## src/rtl/jtdd2_arb_pkg.sv

```systemverilog
// Shared definitions for the main/sub CPU shared-RAM bus arbiter.
// Holds the arbiter state encoding and the default timing parameters.
package jtdd2_arb_pkg;

  // Encoding is visible on the st debug port, so values are fixed.
  typedef enum logic [1:0] {
    ST_IDLE  = 2'b00,
    ST_REQ   = 2'b01,
    ST_GRANT = 2'b10,
    ST_REL   = 2'b11
  } arb_state_t;

  localparam int TOUT_W_DEF = 8;  // bus-request timeout counter width
  localparam int SETTLE_DEF = 2;  // clk cycles busak_n must stay low before grant
  localparam int SETTLE_W   = 3;  // settle counter width (SETTLE range 1..7)

endpackage

```

## src/rtl/jtframe_ff.sv

```systemverilog
// Single-bit set/clear flag.
// Ports:
//   clk, rstn : clock and asynchronous active-low reset (clears q)
//   sigedge   : set strobe, sampled on the rising clk edge
//   clr       : clear strobe; when both strobes are high the set wins
//   q         : flag output
module jtframe_ff (
  input  logic clk,
  input  logic rstn,
  input  logic sigedge,
  input  logic clr,
  output logic q
);

  // NOTE: sequential state is assigned with non-blocking (<=) so every flop
  // samples the pre-edge values of its inputs regardless of process order.
  always_ff @(posedge clk or negedge rstn) begin
    if (!rstn)        q <= 1'b0;
    else if (sigedge) q <= 1'b1;
    else if (clr)     q <= 1'b0;
  end

endmodule

```

## src/rtl/jtdd2_shr_arb.sv

```systemverilog
// Shared-RAM port B arbiter between the main CPU and the sub CPU.
// The main CPU halts the sub CPU through a bus request, waits for a stable
// bus acknowledge, and then owns port B until it releases the request.
// Ports:
//   clk, rstn    : system clock, asynchronous active-low reset
//   main_cen     : main CPU clock enable (qualifies main_req, main_nmi, timeout)
//   main_req     : main CPU bus request level (1 = request, 0 = release)
//   main_nmi     : main CPU strobe requesting a sub CPU NMI
//   main_cs      : main CPU access into the shared RAM window
//   sub_busak_n  : sub CPU bus acknowledge, active low
//   sub_nmi_ack  : sub CPU NMI acknowledge write
//   sub_halt     : bus request to the sub CPU
//   sub_nmi_n    : NMI to the sub CPU, active low
//   grant        : main CPU owns shared RAM port B
//   main_wait    : stalls a main CPU access while the bus is being acquired
//   timeout      : sticky, the last bus request was never acknowledged
//   st           : current arbiter state, for debug
module jtdd2_shr_arb
  import jtdd2_arb_pkg::*;
#(
  parameter int TOUT_W = TOUT_W_DEF,
  parameter int SETTLE = SETTLE_DEF
) (
  input  logic       clk,
  input  logic       rstn,
  input  logic       main_cen,
  input  logic       main_req,
  input  logic       main_nmi,
  input  logic       main_cs,
  input  logic       sub_busak_n,
  input  logic       sub_nmi_ack,
  output logic       sub_halt,
  output logic       sub_nmi_n,
  output logic       grant,
  output logic       main_wait,
  output logic       timeout,
  output logic [1:0] st
);

  localparam logic [TOUT_W-1:0]   TOUT_MAX   = '1;
  localparam logic [TOUT_W-1:0]   TOUT_LAST  = {{(TOUT_W-1){1'b1}}, 1'b0};
  localparam logic [SETTLE_W-1:0] SETTLE_CNT = SETTLE_W'(SETTLE);

  arb_state_t          state, state_nxt;
  logic [SETTLE_W-1:0] settle_cnt, settle_nxt;
  logic [TOUT_W-1:0]   tout_cnt, tout_nxt;
  logic                timeout_nxt;
  logic                nmi_pend;

  // NOTE: every signal written here gets a default first, so no path through
  // the case leaves it unassigned and no latch is inferred.
  always_comb begin
    state_nxt   = state;
    settle_nxt  = settle_cnt;
    tout_nxt    = tout_cnt;
    timeout_nxt = timeout;
    case (state)
      ST_IDLE: begin
        if (main_cen && main_req) begin
          state_nxt   = ST_REQ;
          settle_nxt  = '0;
          tout_nxt    = '0;
          timeout_nxt = 1'b0;
        end
      end
      ST_REQ: begin
        // Any high sample of busak_n restarts the settle window.
        settle_nxt = sub_busak_n ? '0 : settle_cnt + SETTLE_W'(1);
        if (main_cen && tout_cnt != TOUT_MAX) tout_nxt = tout_cnt + TOUT_W'(1);
        // A release request wins over both settle completion and timeout.
        if (main_cen && !main_req) begin
          state_nxt = ST_IDLE;
        end else if (!sub_busak_n && settle_cnt == SETTLE_CNT) begin
          state_nxt = ST_GRANT;
        end else if (main_cen && tout_cnt == TOUT_LAST) begin
          state_nxt   = ST_IDLE;
          timeout_nxt = 1'b1;
        end
      end
      ST_GRANT: begin
        // A spurious busak_n release is treated like a normal release.
        if (sub_busak_n || (main_cen && !main_req)) state_nxt = ST_REL;
      end
      ST_REL: begin
        // New requests are ignored until the sub CPU has taken its bus back.
        if (sub_busak_n) state_nxt = ST_IDLE;
      end
      default: state_nxt = ST_IDLE;
    endcase
  end

  always_ff @(posedge clk or negedge rstn) begin
    if (!rstn) begin
      state      <= ST_IDLE;
      settle_cnt <= '0;
      tout_cnt   <= '0;
      timeout    <= 1'b0;
    end else begin
      state      <= state_nxt;
      settle_cnt <= settle_nxt;
      tout_cnt   <= tout_nxt;
      timeout    <= timeout_nxt;
    end
  end

  // Outputs decode straight from the state so an asynchronous reset drops
  // grant and sub_halt immediately, without passing through ST_REL.
  assign sub_halt  = (state == ST_REQ) || (state == ST_GRANT);
  assign grant     = (state == ST_GRANT);
  assign main_wait = main_cs & ~grant & (state == ST_REQ);
  assign st        = state;

  jtframe_ff u_nmi (
    .clk     (clk),
    .rstn    (rstn),
    .sigedge (main_nmi & main_cen),
    .clr     (sub_nmi_ack),
    .q       (nmi_pend)
  );

  assign sub_nmi_n = ~nmi_pend;

endmodule
```

## config.mk

```make
export PLATFORM = asap7
export DESIGN_NAME = jtdd2_shr_arb
export DESIGN_NICKNAME = d
export VERILOG_FILES = /design/src/rtl/jtdd2_arb_pkg.sv /design/src/rtl/jtframe_ff.sv /design/src/rtl/jtdd2_shr_arb.sv
export SDC_FILE = /design/constraint.sdc
export NUM_CORES = 1
export LEC_CHECK = 0
export BUFFER_PORTS_ARGS = -buffer_cell BUFx2_ASAP7_75t_R
export CAP_MARGIN = 0
export CORE_UTILIZATION = 40
export CORNER = TC
export DETAILED_ROUTE_END_ITERATION = 6
export MAX_ROUTING_LAYER = M5
export SETUP_SLACK_MARGIN = 40.0
export SLEW_MARGIN = 40
export SYNTH_ARGS = -nofsm -noshare
export SYNTH_HDL_FRONTEND = slang
export SYNTH_HIERARCHICAL = 1
export SYNTH_MINIMUM_KEEP_SIZE = 0
export SYNTH_SLANG_ARGS = --single-unit
```

## constraint.sdc

```tcl
# times in ps, capacitances in fF
create_clock -name clk -period 330 [get_ports clk]
set_clock_uncertainty 15 [all_clocks]
set_input_delay 16.5 -clock clk [delete_from_list [all_inputs] [get_ports clk]]
set_output_delay 16.5 -clock clk [all_outputs]
set_load 2 [all_outputs]
```

==> results by group, run 1 <==
Pwr
  – Clock power frac: between 10% and 20%
  – Sw Pwr: between 100 and 150 uW
  – Pwr/cell area: 16330 nW/um^2
  – Worst VDD drop: 6.265 mV
  – Leakage: between 0.01 and 0.015 uW
  – Sw frac: 41.31%
  – Flop pwr share: 34.4%
  – Gate power share: between 50% and 60%
  – Pint: 168.9 uW

Route
  – M3 WL: about 120 um
  – DRT M2 WL: between 100 and 150 um
  – Routed Antenna Nets: 0
  – Via count: roughly 1100
  – Avg WL per Cell: 1.405 um
  – Final WL: about 260 um
  – Via density: approximately 6.0
  – DR pass1 iterations: 2
  – M4 WL: between 20 and 25 um
  – Residual DRC count: 0
  – Detailed Route Iter0 Violations: 66

Global route
  – Vias in the first global route: 1017
  – M3 Track Usage GR: approximately 11%
  – M2 usage: about an eighth
  – GRT Total Usage: under 10%
  – GR peak layer: M2
  – Global-route wire length before repair: around 450 um
  – Largest net degree at the start of global routing: 16
  – M4 Use GR: ~1.6%
  – Grt ovf: 0

Yosys
  – Dominant cells by area after synthesis: DFFASRHQNx1 41%, OR4x1 5.2%, OA211x2 5.0%, INVx1 4.7%, AND3x1 4.4%
  – Post-synth ARST share: 100.0%
  – Syn Std Cell Area: around 14 sq um
  – Seq/Total Area, Yosys: about two fifths
  – Mean Syn Cell Area: roughly 0.13 sq um
  – Top_reg_cell synth: DFFASRHQNx1
  – #FFs+latches synth: 15
  – Synth cell types: 29
  – Cells after Synth: 105
  – Cell accounting for the most synthesized area: DFFASRHQNx1
  – Top-area cell type share of the netlist area: between 40% and 50%
  – Synth warn: 33

Cells and area
  – Final core utilization: roughly 53%
  – Filler cell count: between 150 and 200
  – Commonest non-fill, non-tap cell in the layout: BUFx2
  – Synth-to-Final Area Change: 27.13%
  – Nets: around 150
  – Diode count: 0
  – Final instance area: between 15 and 20 sq um
  – Share of cells above drive strength 1: between 30% and 40%
  – Area occupied by multi-input gates: 7.086 sq um
  – Commonest non-fill, non-tap cells in the layout: 24 x BUFx2, 15 x INVx1, 15 x DFFASRHQNx1, 15 x TIEHIx1
  – FF+latch area: ~5.7 sq um

Timing
  – Fin Hold WS: 4.938 ps
  – Pins over their slew limit: 0
  – Setup slack after layout: 51.75 ps
  – Final min period: around 280 ps
  – Setup TNS: 0 ps
  – Least-Margin Pin Slew: around 67 ps
  – Fin crit share: between 80% and 90%
  – Final Hold Vio Count: 0
  – Final Setup Violations: 0
  – Max_slew headroom: slightly below 80%
  – RSZ-0062 raised after global routing: false
  – Max frequency: 3594 MHz

Clock tree
  – Root Buffer: BUFx2
  – Clock Path Buffers: 2
  – CTS tree: built
  – Clock latency on the worst-skew pair: ~44 ps
  – Post-CTS Setup Inserts: 0
  – Clk slew on worst S/H paths: between 20 and 30 ps
  – Htree depth: 1
  – TritonCTS buffer count: 3
  – # clock sinks: 15

Setup path
  – Critical path peak fanout: 7
  – Startpoint Class: flip-flop
  – Critical Path RT: between 300 and 400 ps
  – Crit path DAT: a little under 300 ps
  – Nature of the critical path endpoint: flip-flop
  – WS Path Type: flip-flop to flip-flop

Job
  – Max-cap viol count: 0

Place
  – GP Congestion: ~0.55
  – Dpl ws: about 55 ps
  – Port buffer count: 14
  – Post-DP Area: 16.69 sq um
  – DP Wirelength: 194.1 um

Hold path
  – Worst hold path type: input port to asynchronous set/reset pin

Floorplanning
  – Die area: ~62 sq um
  – # rows: 21
  – Core area: roughly 33 sq um
  – Chip height: between 7 and 8 um
  – Boundary pin count: 15
  – Chip width: between 7 and 8 um
  – Initial Util: 41.93%

Outcome
  – Status: completed
[metrics by stage]
step,power (uW),instances
3_3_place_gp,247.2,174
5_1_grt,299.7,185
2_1_floorplan,218.2,118
4_1_cts,289.3,185
3_5_place_dp,247.5,174
6_report,287.8,185
[synthesized netlist by cell type, types with 3 or more instances]
cell          n
AND2x2        6
AND3x1        7
AO21x1        3
AO221x2       3
DFFASRHQNx1  15
INVx1        15
NAND2x1       4
NOR2x1        7
OA211x2       6
OAI21x1       3
OR3x1         6
OR4x1         7
[per-layer routing]
metal	share of wire [%]	vias to the layer above
M1	-	432
M2	40	597
M3	48	62
M4	8.8	12
M5	3.1	0
M6	0	0
M7	0	-
[path summary, 6_finish.rpt]
check	from	endpoint	slack, ps	cells after the start
worst min register to register	timeout	timeout	42	1
worst min-delay path	rstn	timeout	5	4
worst max register to register	tout_cnt[1]	tout_cnt[6]	52	4
max in group asynchronous	rstn	tout_cnt[0]	274	4
min in group clk	main_req	tout_cnt[7]	5	3
worst max-delay path	tout_cnt[1]	tout_cnt[6]	52	4
[flip-flops by register name, summed over array words and instances, names as in the netlist]
| signal | cells |
|---|---|
| settle_cnt | 3 |
| st | 2 |
| timeout | 1 |
| tout_cnt | 8 |
| u_nmi/q | 1 |
[cells by family after synthesis]
family	count (synthesis)	synth area share, %
AOI/OAI and AO/OA	24	21.56
buffers and inverters	20	7.256
DFF	15	41.01
other	2	0.6309
and+or+nand+nor	44	29.55
[timing repair]
action	CTS	global route
hold endpoints to repair	18	0
hold buffers	7	0
gates resized for setup	0	0
[worst max-delay path, stage by stage (launching register included)]
cell and delay [ps]:
DFFASRHQNx1 81, OR4x2 64, OR3x1 40, NAND2x1 26, AO221x2 36
[layout make-up]
cell class | count | share of cell area, %
multi-input combinational | 68 | 40.20
sequential | 15 | 32.26
timing repair buffer | 23 | 9.677
tap | 42 | 6.948
inverter | 18 | 4.797
tie | 15 | 3.722
clock buffer | 4 | 2.399
[power by group through the flow]
stage / Clock (uW) / Combinational [uW] / Sequential (uW)
floorplan: 0 / 120 / 98.1
global placement: 0 / 147 / 99.8
detailed placement: 0 / 147 / 100
CTS: 41.2 / 149 / 99.0
global route: 42.8 / 156 / 100
finish: 40.0 / 149 / 98.9
Note: power is estimated with default switching activity, not from simulation.
==> run 2: changes to the inputs <==
Clock period 330 ps to 230 ps, I/O delays scaled along.
==> run 2 against run 1 <==
The run now ends with negative hold slack, negative setup slack unresolved. Cell area up 19%. Hold slack got worse by 5.6 ps. Cell count increased by 16%.
==> results by group, run 2 (same netlist as run 1, synthesis figures left out) <==
Pwr
  – Leakage: approximately 0.018 uW
  – Pwr/cell area: approximately 25000 nW/um^2
  – Worst VDD drop: between 10 and 15 mV

Clock tree
  – Clk slew on worst S/H paths: around 30 ps
  – Clock Path Buffers: 2
  – CTS tree: built
  – # clock sinks: 15
  – TritonCTS buffer count: 3
  – Clock latency on the worst-skew pair: 44 ps
  – Root Buffer: BUFx2
  – Htree depth: 1

Timing
  – Final Hold Vio Count: 6
  – Final min period: 251.6 ps
  – RSZ-0062 raised after global routing: true
  – Pins over their slew limit: 0
  – Max frequency: ~4000 MHz
  – Setup slack after layout: -21.65 ps
  – Least-Margin Pin Slew: 66.14 ps
  – Max_slew headroom: approximately 80%
  – Fin crit share: 109.4%
  – Setup TNS: -166.5 ps
  – Final Setup Violations: 15
  – Fin Hold WS: -0.7047 ps

Cells and area
  – Diode count: 0
  – Reg with most FFs: tout_cnt
  – Largest register FFs: 8
  – Commonest non-fill, non-tap cell in the layout: BUFx3
  – Final instance area: between 20 and 25 sq um
  – Share of cells above drive strength 1: 47.98%
  – Nets: 182
  – Commonest non-fill, non-tap cells in the layout: 25 x BUFx3, 21 x BUFx2, 15 x INVx1, 15 x DFFASRHQNx1, 15 x TIEHIx1
  – Synth-to-Final Area Change: 51.41%

Floorplanning
  – Chip width: 7.887 um
  – Core area: between 30 and 40 sq um
  – # rows: 21
  – Initial Util: 41.93%
  – Chip height: about 7.9 um
  – Die area: 62.20 sq um
  – Boundary pin count: 15

Global route
  – Grt ovf: 0
  – Largest net degree at the start of global routing: 16
  – GRT Total Usage: 8.623%
  – Global-route wire length before repair: slightly above 500 um
  – Vias in the first global route: 1151

Place
  – Port buffer count: 14
  – Post-DP Area: between 15 and 20 sq um
  – Dpl ws: -26.79 ps
  – DP Wirelength: 232.7 um
  – GP Congestion: between 0.5 and 0.6

Outcome
  – Status: finished with violations
  – Failing checks: negative hold slack, negative setup slack

Route
  – Routed Antenna Nets: 0
  – Via density: 5.512
  – DR pass1 iterations: 3
  – Avg WL per Cell: between 1 and 1.5 um
  – Via count: roughly 1200
  – Detailed Route Iter0 Violations: 35
  – Final WL: roughly 310 um
  – Residual DRC count: 0

Setup path
  – Startpoint Class: flip-flop
  – Critical path peak fanout: 5
  – Nature of the critical path endpoint: flip-flop
  – Crit path DAT: between 200 and 300 ps
  – WS Path Type: flip-flop to flip-flop
  – Critical Path RT: 244 ps

Hold path
  – Worst hold path type: input port to asynchronous set/reset pin

Job
  – Max-cap viol count: 0
## run 2: changes by cell type in the layout (fill, tap and decap cells not counted), moves of 2 or more
cell and change:
AND2x2 -2, AND2x4 +2, BUFx2 -3, BUFx3 +23
BUFx6f +11
## run 2: path summary, 6_finish.rpt
kind                                   from            end  slack, ps  cells past startpoint
worst min register to register      timeout        timeout         41                      1
max in group asynchronous              rstn  settle_cnt[2]        178                      4
worst max-delay path            tout_cnt[2]    tout_cnt[6]        -22                      4
worst max register to register  tout_cnt[2]    tout_cnt[6]        -22                      4
worst min-delay path                   rstn    tout_cnt[5]       -0.7                      4
min in group clk                   main_nmi        u_nmi/q          3                      4
## run 2: per-stage QoR
stage / cells / utilization, % / power, uW / hold slack [ps]
3_3_place_gp: 190 / 54.89 / 399.8 / 5.953
4_1_cts: 209 / 61.16 / 505.5 / 0.05102
3_5_place_dp: 190 / 54.89 / 404.3 / 6.803
2_1_floorplan: 118 / - / 313.3 / -24.66
6_report: 215 / 63.49 / 532.8 / -0.7047
5_1_grt: 215 / 63.49 / 550.8 / 2.395
## run 2: power breakdown
part / switching (uW) / total (uW) / internal [uW]
Combinational: 151 / 359 / 208
Sequential: 24.4 / 130 / 106
Clock: 26.0 / 43.7 / 17.7
## run 2: layout make-up
cell class,count,area (sq um)
clock buffers,4,0.2916
fillers,204,12.07
inverters,18,0.8456
multi-input cells,68,7.261
flip-flops and latches,15,5.686
well taps,42,1.225
tie cells,15,0.6561
repair buffers,53,5.030
## run 2: layer usage
| metal | wire length (um) | vias to the layer above | share of wire, % | global-route usage [%] |
|---|---|---|---|---|
| M1 | - | 492 | - | - |
| M2 | 123 | 627 | 40 | 14.66 |
| M3 | 158 | 55 | 51 | 13.94 |
| M4 | 17 | 11 | 5.5 | 1.389 |
| M5 | 9 | 0 | 2.9 | 2.017 |
| M6 | 0 | 0 | 0 | - |
| M7 | 0 | - | 0 | - |
## run 2: worst max-delay path: stages (launching register included)
cell and delay (ps):
DFFASRHQNx1 66, OR4x2 55, OR3x1 37, NAND2x1 26
AO221x2 38
## run 2: what timing repair did
item                                   in CTS  in global routing
endpoints found under the hold margin      18                  1
setup buffers                               8                  5
pin swaps                                  13                 10
hold buffers                                7                  1
gates resized for setup                    17                  5
setup endpoints to repair                  19                 19
==> run 3: changes to the inputs <==
Clock period 230 ps to 210 ps, I/O delays scaled along.
==> run 3 against run 2 <==
The run still ends with negative hold slack, negative setup slack unresolved. Count of clock-buffer cells in the layout unchanged. Via count up 3.4%. Wire length down 4.2%. Sequential power rose by 8%. First-iteration DRC count decreased by 11%. Hold slack better by 0.51 ps. Global-route usage down 0.26 points. Register-to-register slack worse by 16 ps. Fmax increased by 1.5%. Power is 7.0% higher. Setup slack worse by 16 ps. Non-clock buffer count is 3 higher. Critical endpoint is now tout_cnt[2]. Highest routed layer unchanged.
==> results by group, run 3 (same netlist as run 1, synthesis figures left out) <==
Cells and area
  – Share of cells above drive strength 1: approximately half
  – Commonest non-fill, non-tap cell in the layout: BUFx3
  – Final instance area: approximately 21 sq um
  – Largest register FFs: 8
  – Commonest non-fill, non-tap cells in the layout: 30 x BUFx3, 20 x BUFx2, 15 x DFFASRHQNx1, 15 x TIEHIx1, 14 x INVx1
  – Nets: roughly 190
  – Synth-to-Final Area Change: 52.68%
  – Reg with most FFs: tout_cnt
  – Diode count: 0

Floorplanning
  – Initial Util: around two fifths
  – Die area: between 60 and 70 sq um
  – Chip width: around 8 um
  – Chip height: roughly 7.9 um
  – Core area: ~33 sq um
  – Boundary pin count: 15
  – # rows: 21

Global route
  – Vias in the first global route: ~1200
  – Grt ovf: 0
  – Largest net degree at the start of global routing: 16
  – Global-route wire length before repair: 495 um
  – GRT Total Usage: under 10%

Route
  – Routed Antenna Nets: 0
  – Detailed Route Iter0 Violations: 31
  – DR pass1 iterations: 3
  – Via density: 5.619
  – Avg WL per Cell: approximately 1.4 um
  – Final WL: between 200 and 300 um
  – Via count: 1225
  – Residual DRC count: 0

Pwr
  – Worst VDD drop: between 15 and 20 mV
  – Sw Pwr: approximately 210 uW
  – Leakage: around 0.018 uW
  – Pint: around 360 uW
  – Gate power share: between 60% and 70%
  – Pwr/cell area: roughly 27000 nW/um^2
  – Clock power frac: 8.1%
  – Sw frac: between 30% and 40%
  – Flop pwr share: between 20% and 30%

Clock tree
  – # clock sinks: 15
  – TritonCTS buffer count: 3
  – Clk slew on worst S/H paths: around 27 ps
  – Root Buffer: BUFx2
  – Clock Path Buffers: 2
  – Htree depth: 1
  – CTS tree: built
  – Clock latency on the worst-skew pair: around 43 ps

Hold path
  – Worst hold path type: input port to asynchronous set/reset pin

Setup path
  – Critical-path top delay cell: DFFASRHQNx1
  – R2R Path End: tout_cnt[2]
  – Nature of the critical path endpoint: flip-flop
  – CP max stage delay: ~64 ps
  – Critical path endpoint: tout_cnt[2]
  – Crit path cell chain: OR4x2 -> OR3x1 -> NAND2x1 -> AO221x2
  – CP bufs+invs: 0
  – R2R Path Start: tout_cnt[1]
  – WS Path Type: flip-flop to flip-flop
  – R2r setup slk: -38 ps
  – Startpoint Class: flip-flop
  – Critical path peak fanout: 5
  – Top delay family on crit path: simple AND/OR/NAND/NOR gates
  – Critical path depth: 4
  – R2r worst-path depth: 4
  – Critical Path RT: approximately 220 ps
  – Worst Setup SP: tout_cnt[1]
  – Crit path DAT: ~260 ps

Place
  – Post-DP Area: roughly 19 sq um
  – DP Wirelength: 222.1 um
  – Port buffer count: 14
  – GP Congestion: around 0.52

Timing
  – Final Setup Violations: 18
  – Max frequency: roughly 4000 MHz
  – Setup slack after layout: -37.87 ps
  – Max_slew headroom: between 70% and 80%
  – RSZ-0062 raised after global routing: true
  – Final min period: between 200 and 250 ps
  – Final Hold Vio Count: 2
  – Pins over their slew limit: 0
  – Least-Margin Pin Slew: around 67 ps
  – Fin Hold WS: -0.1964 ps
  – Fin crit share: 118.0%

Job
  – Max-cap viol count: 0

Outcome
  – Status: finished with violations
  – Failing checks: negative hold slack, negative setup slack
[run 3: power groups by stage]
stage | sequential, uW | clock (uW) | combinational [uW]
finish | 140 | 45.9 | 385
global route | 142 | 48.8 | 400
CTS | 140 | 46.5 | 369
detailed placement | 142 | 0 | 316
global placement | 142 | 0 | 313
floorplan | 154 | 0 | 189
[run 3: worst min path at each step]
stage	startpoint	endpoint	slack [ps]
after global placement	rstn	tout_cnt[4]	5
after detailed placement	rstn	tout_cnt[4]	6
final	rstn	timeout	-0.2
after floorplan	rstn	settle_cnt[0]	-26
after CTS	rstn	tout_cnt[5]	0.4
after global routing	rstn	timeout	0.9
[run 3: through the flow]
stage | TNS, ps | util [%] | setup slack, ps | power (uW) | instances
after floorplan | -469.0 | - | -52.02 | 343.1 | 118
after global placement | -360.6 | 56.31 | -39.37 | 454.9 | 196
after detailed placement | -386.7 | 56.31 | -43.03 | 458.2 | 196
after CTS | -447.5 | 62.43 | -36.19 | 555.0 | 215
after global routing | -560.6 | 64.02 | -42.18 | 590.7 | 218
final | -468.8 | 64.02 | -37.87 | 570.0 | 218
[run 3: per-layer routing]
layer / vias to the layer above / wire length, um / global-route usage [%]
M2: 659 / 112 / 13.94
M1: 498 / - / -
M6: 0 / 0 / -
M3: 55 / 152 / 13.30
M4: 13 / 18 / 1.597
M7: - / 0 / -
M5: 0 / 12 / 2.305
[run 3: timing repair]
item                                   in CTS  in global routing
pin swaps                                  13                  6
gates cloned                                0                  0
gates resized for setup                    16                  7
endpoints found under the hold margin      18                  0
hold buffers                                9                  0
setup endpoints to repair                  21                 21
setup buffers                               6                  3
[run 3: tightest hold or removal path: cells and delay by family]
| family | cells | cell delay (ps) |
|---|---|---|
| buffers and inverters | 4 | 83 |
[run 3: area by class of cell]
class                      instances  area, sq um
sequential                        15        5.686
tap                               42        1.225
fill                             200        11.90
timing repair buffer              56        5.249
inverter                          18       0.8602
clock buffer                       4       0.2916
tie                               15       0.6561
multi-input combinational         68        7.203
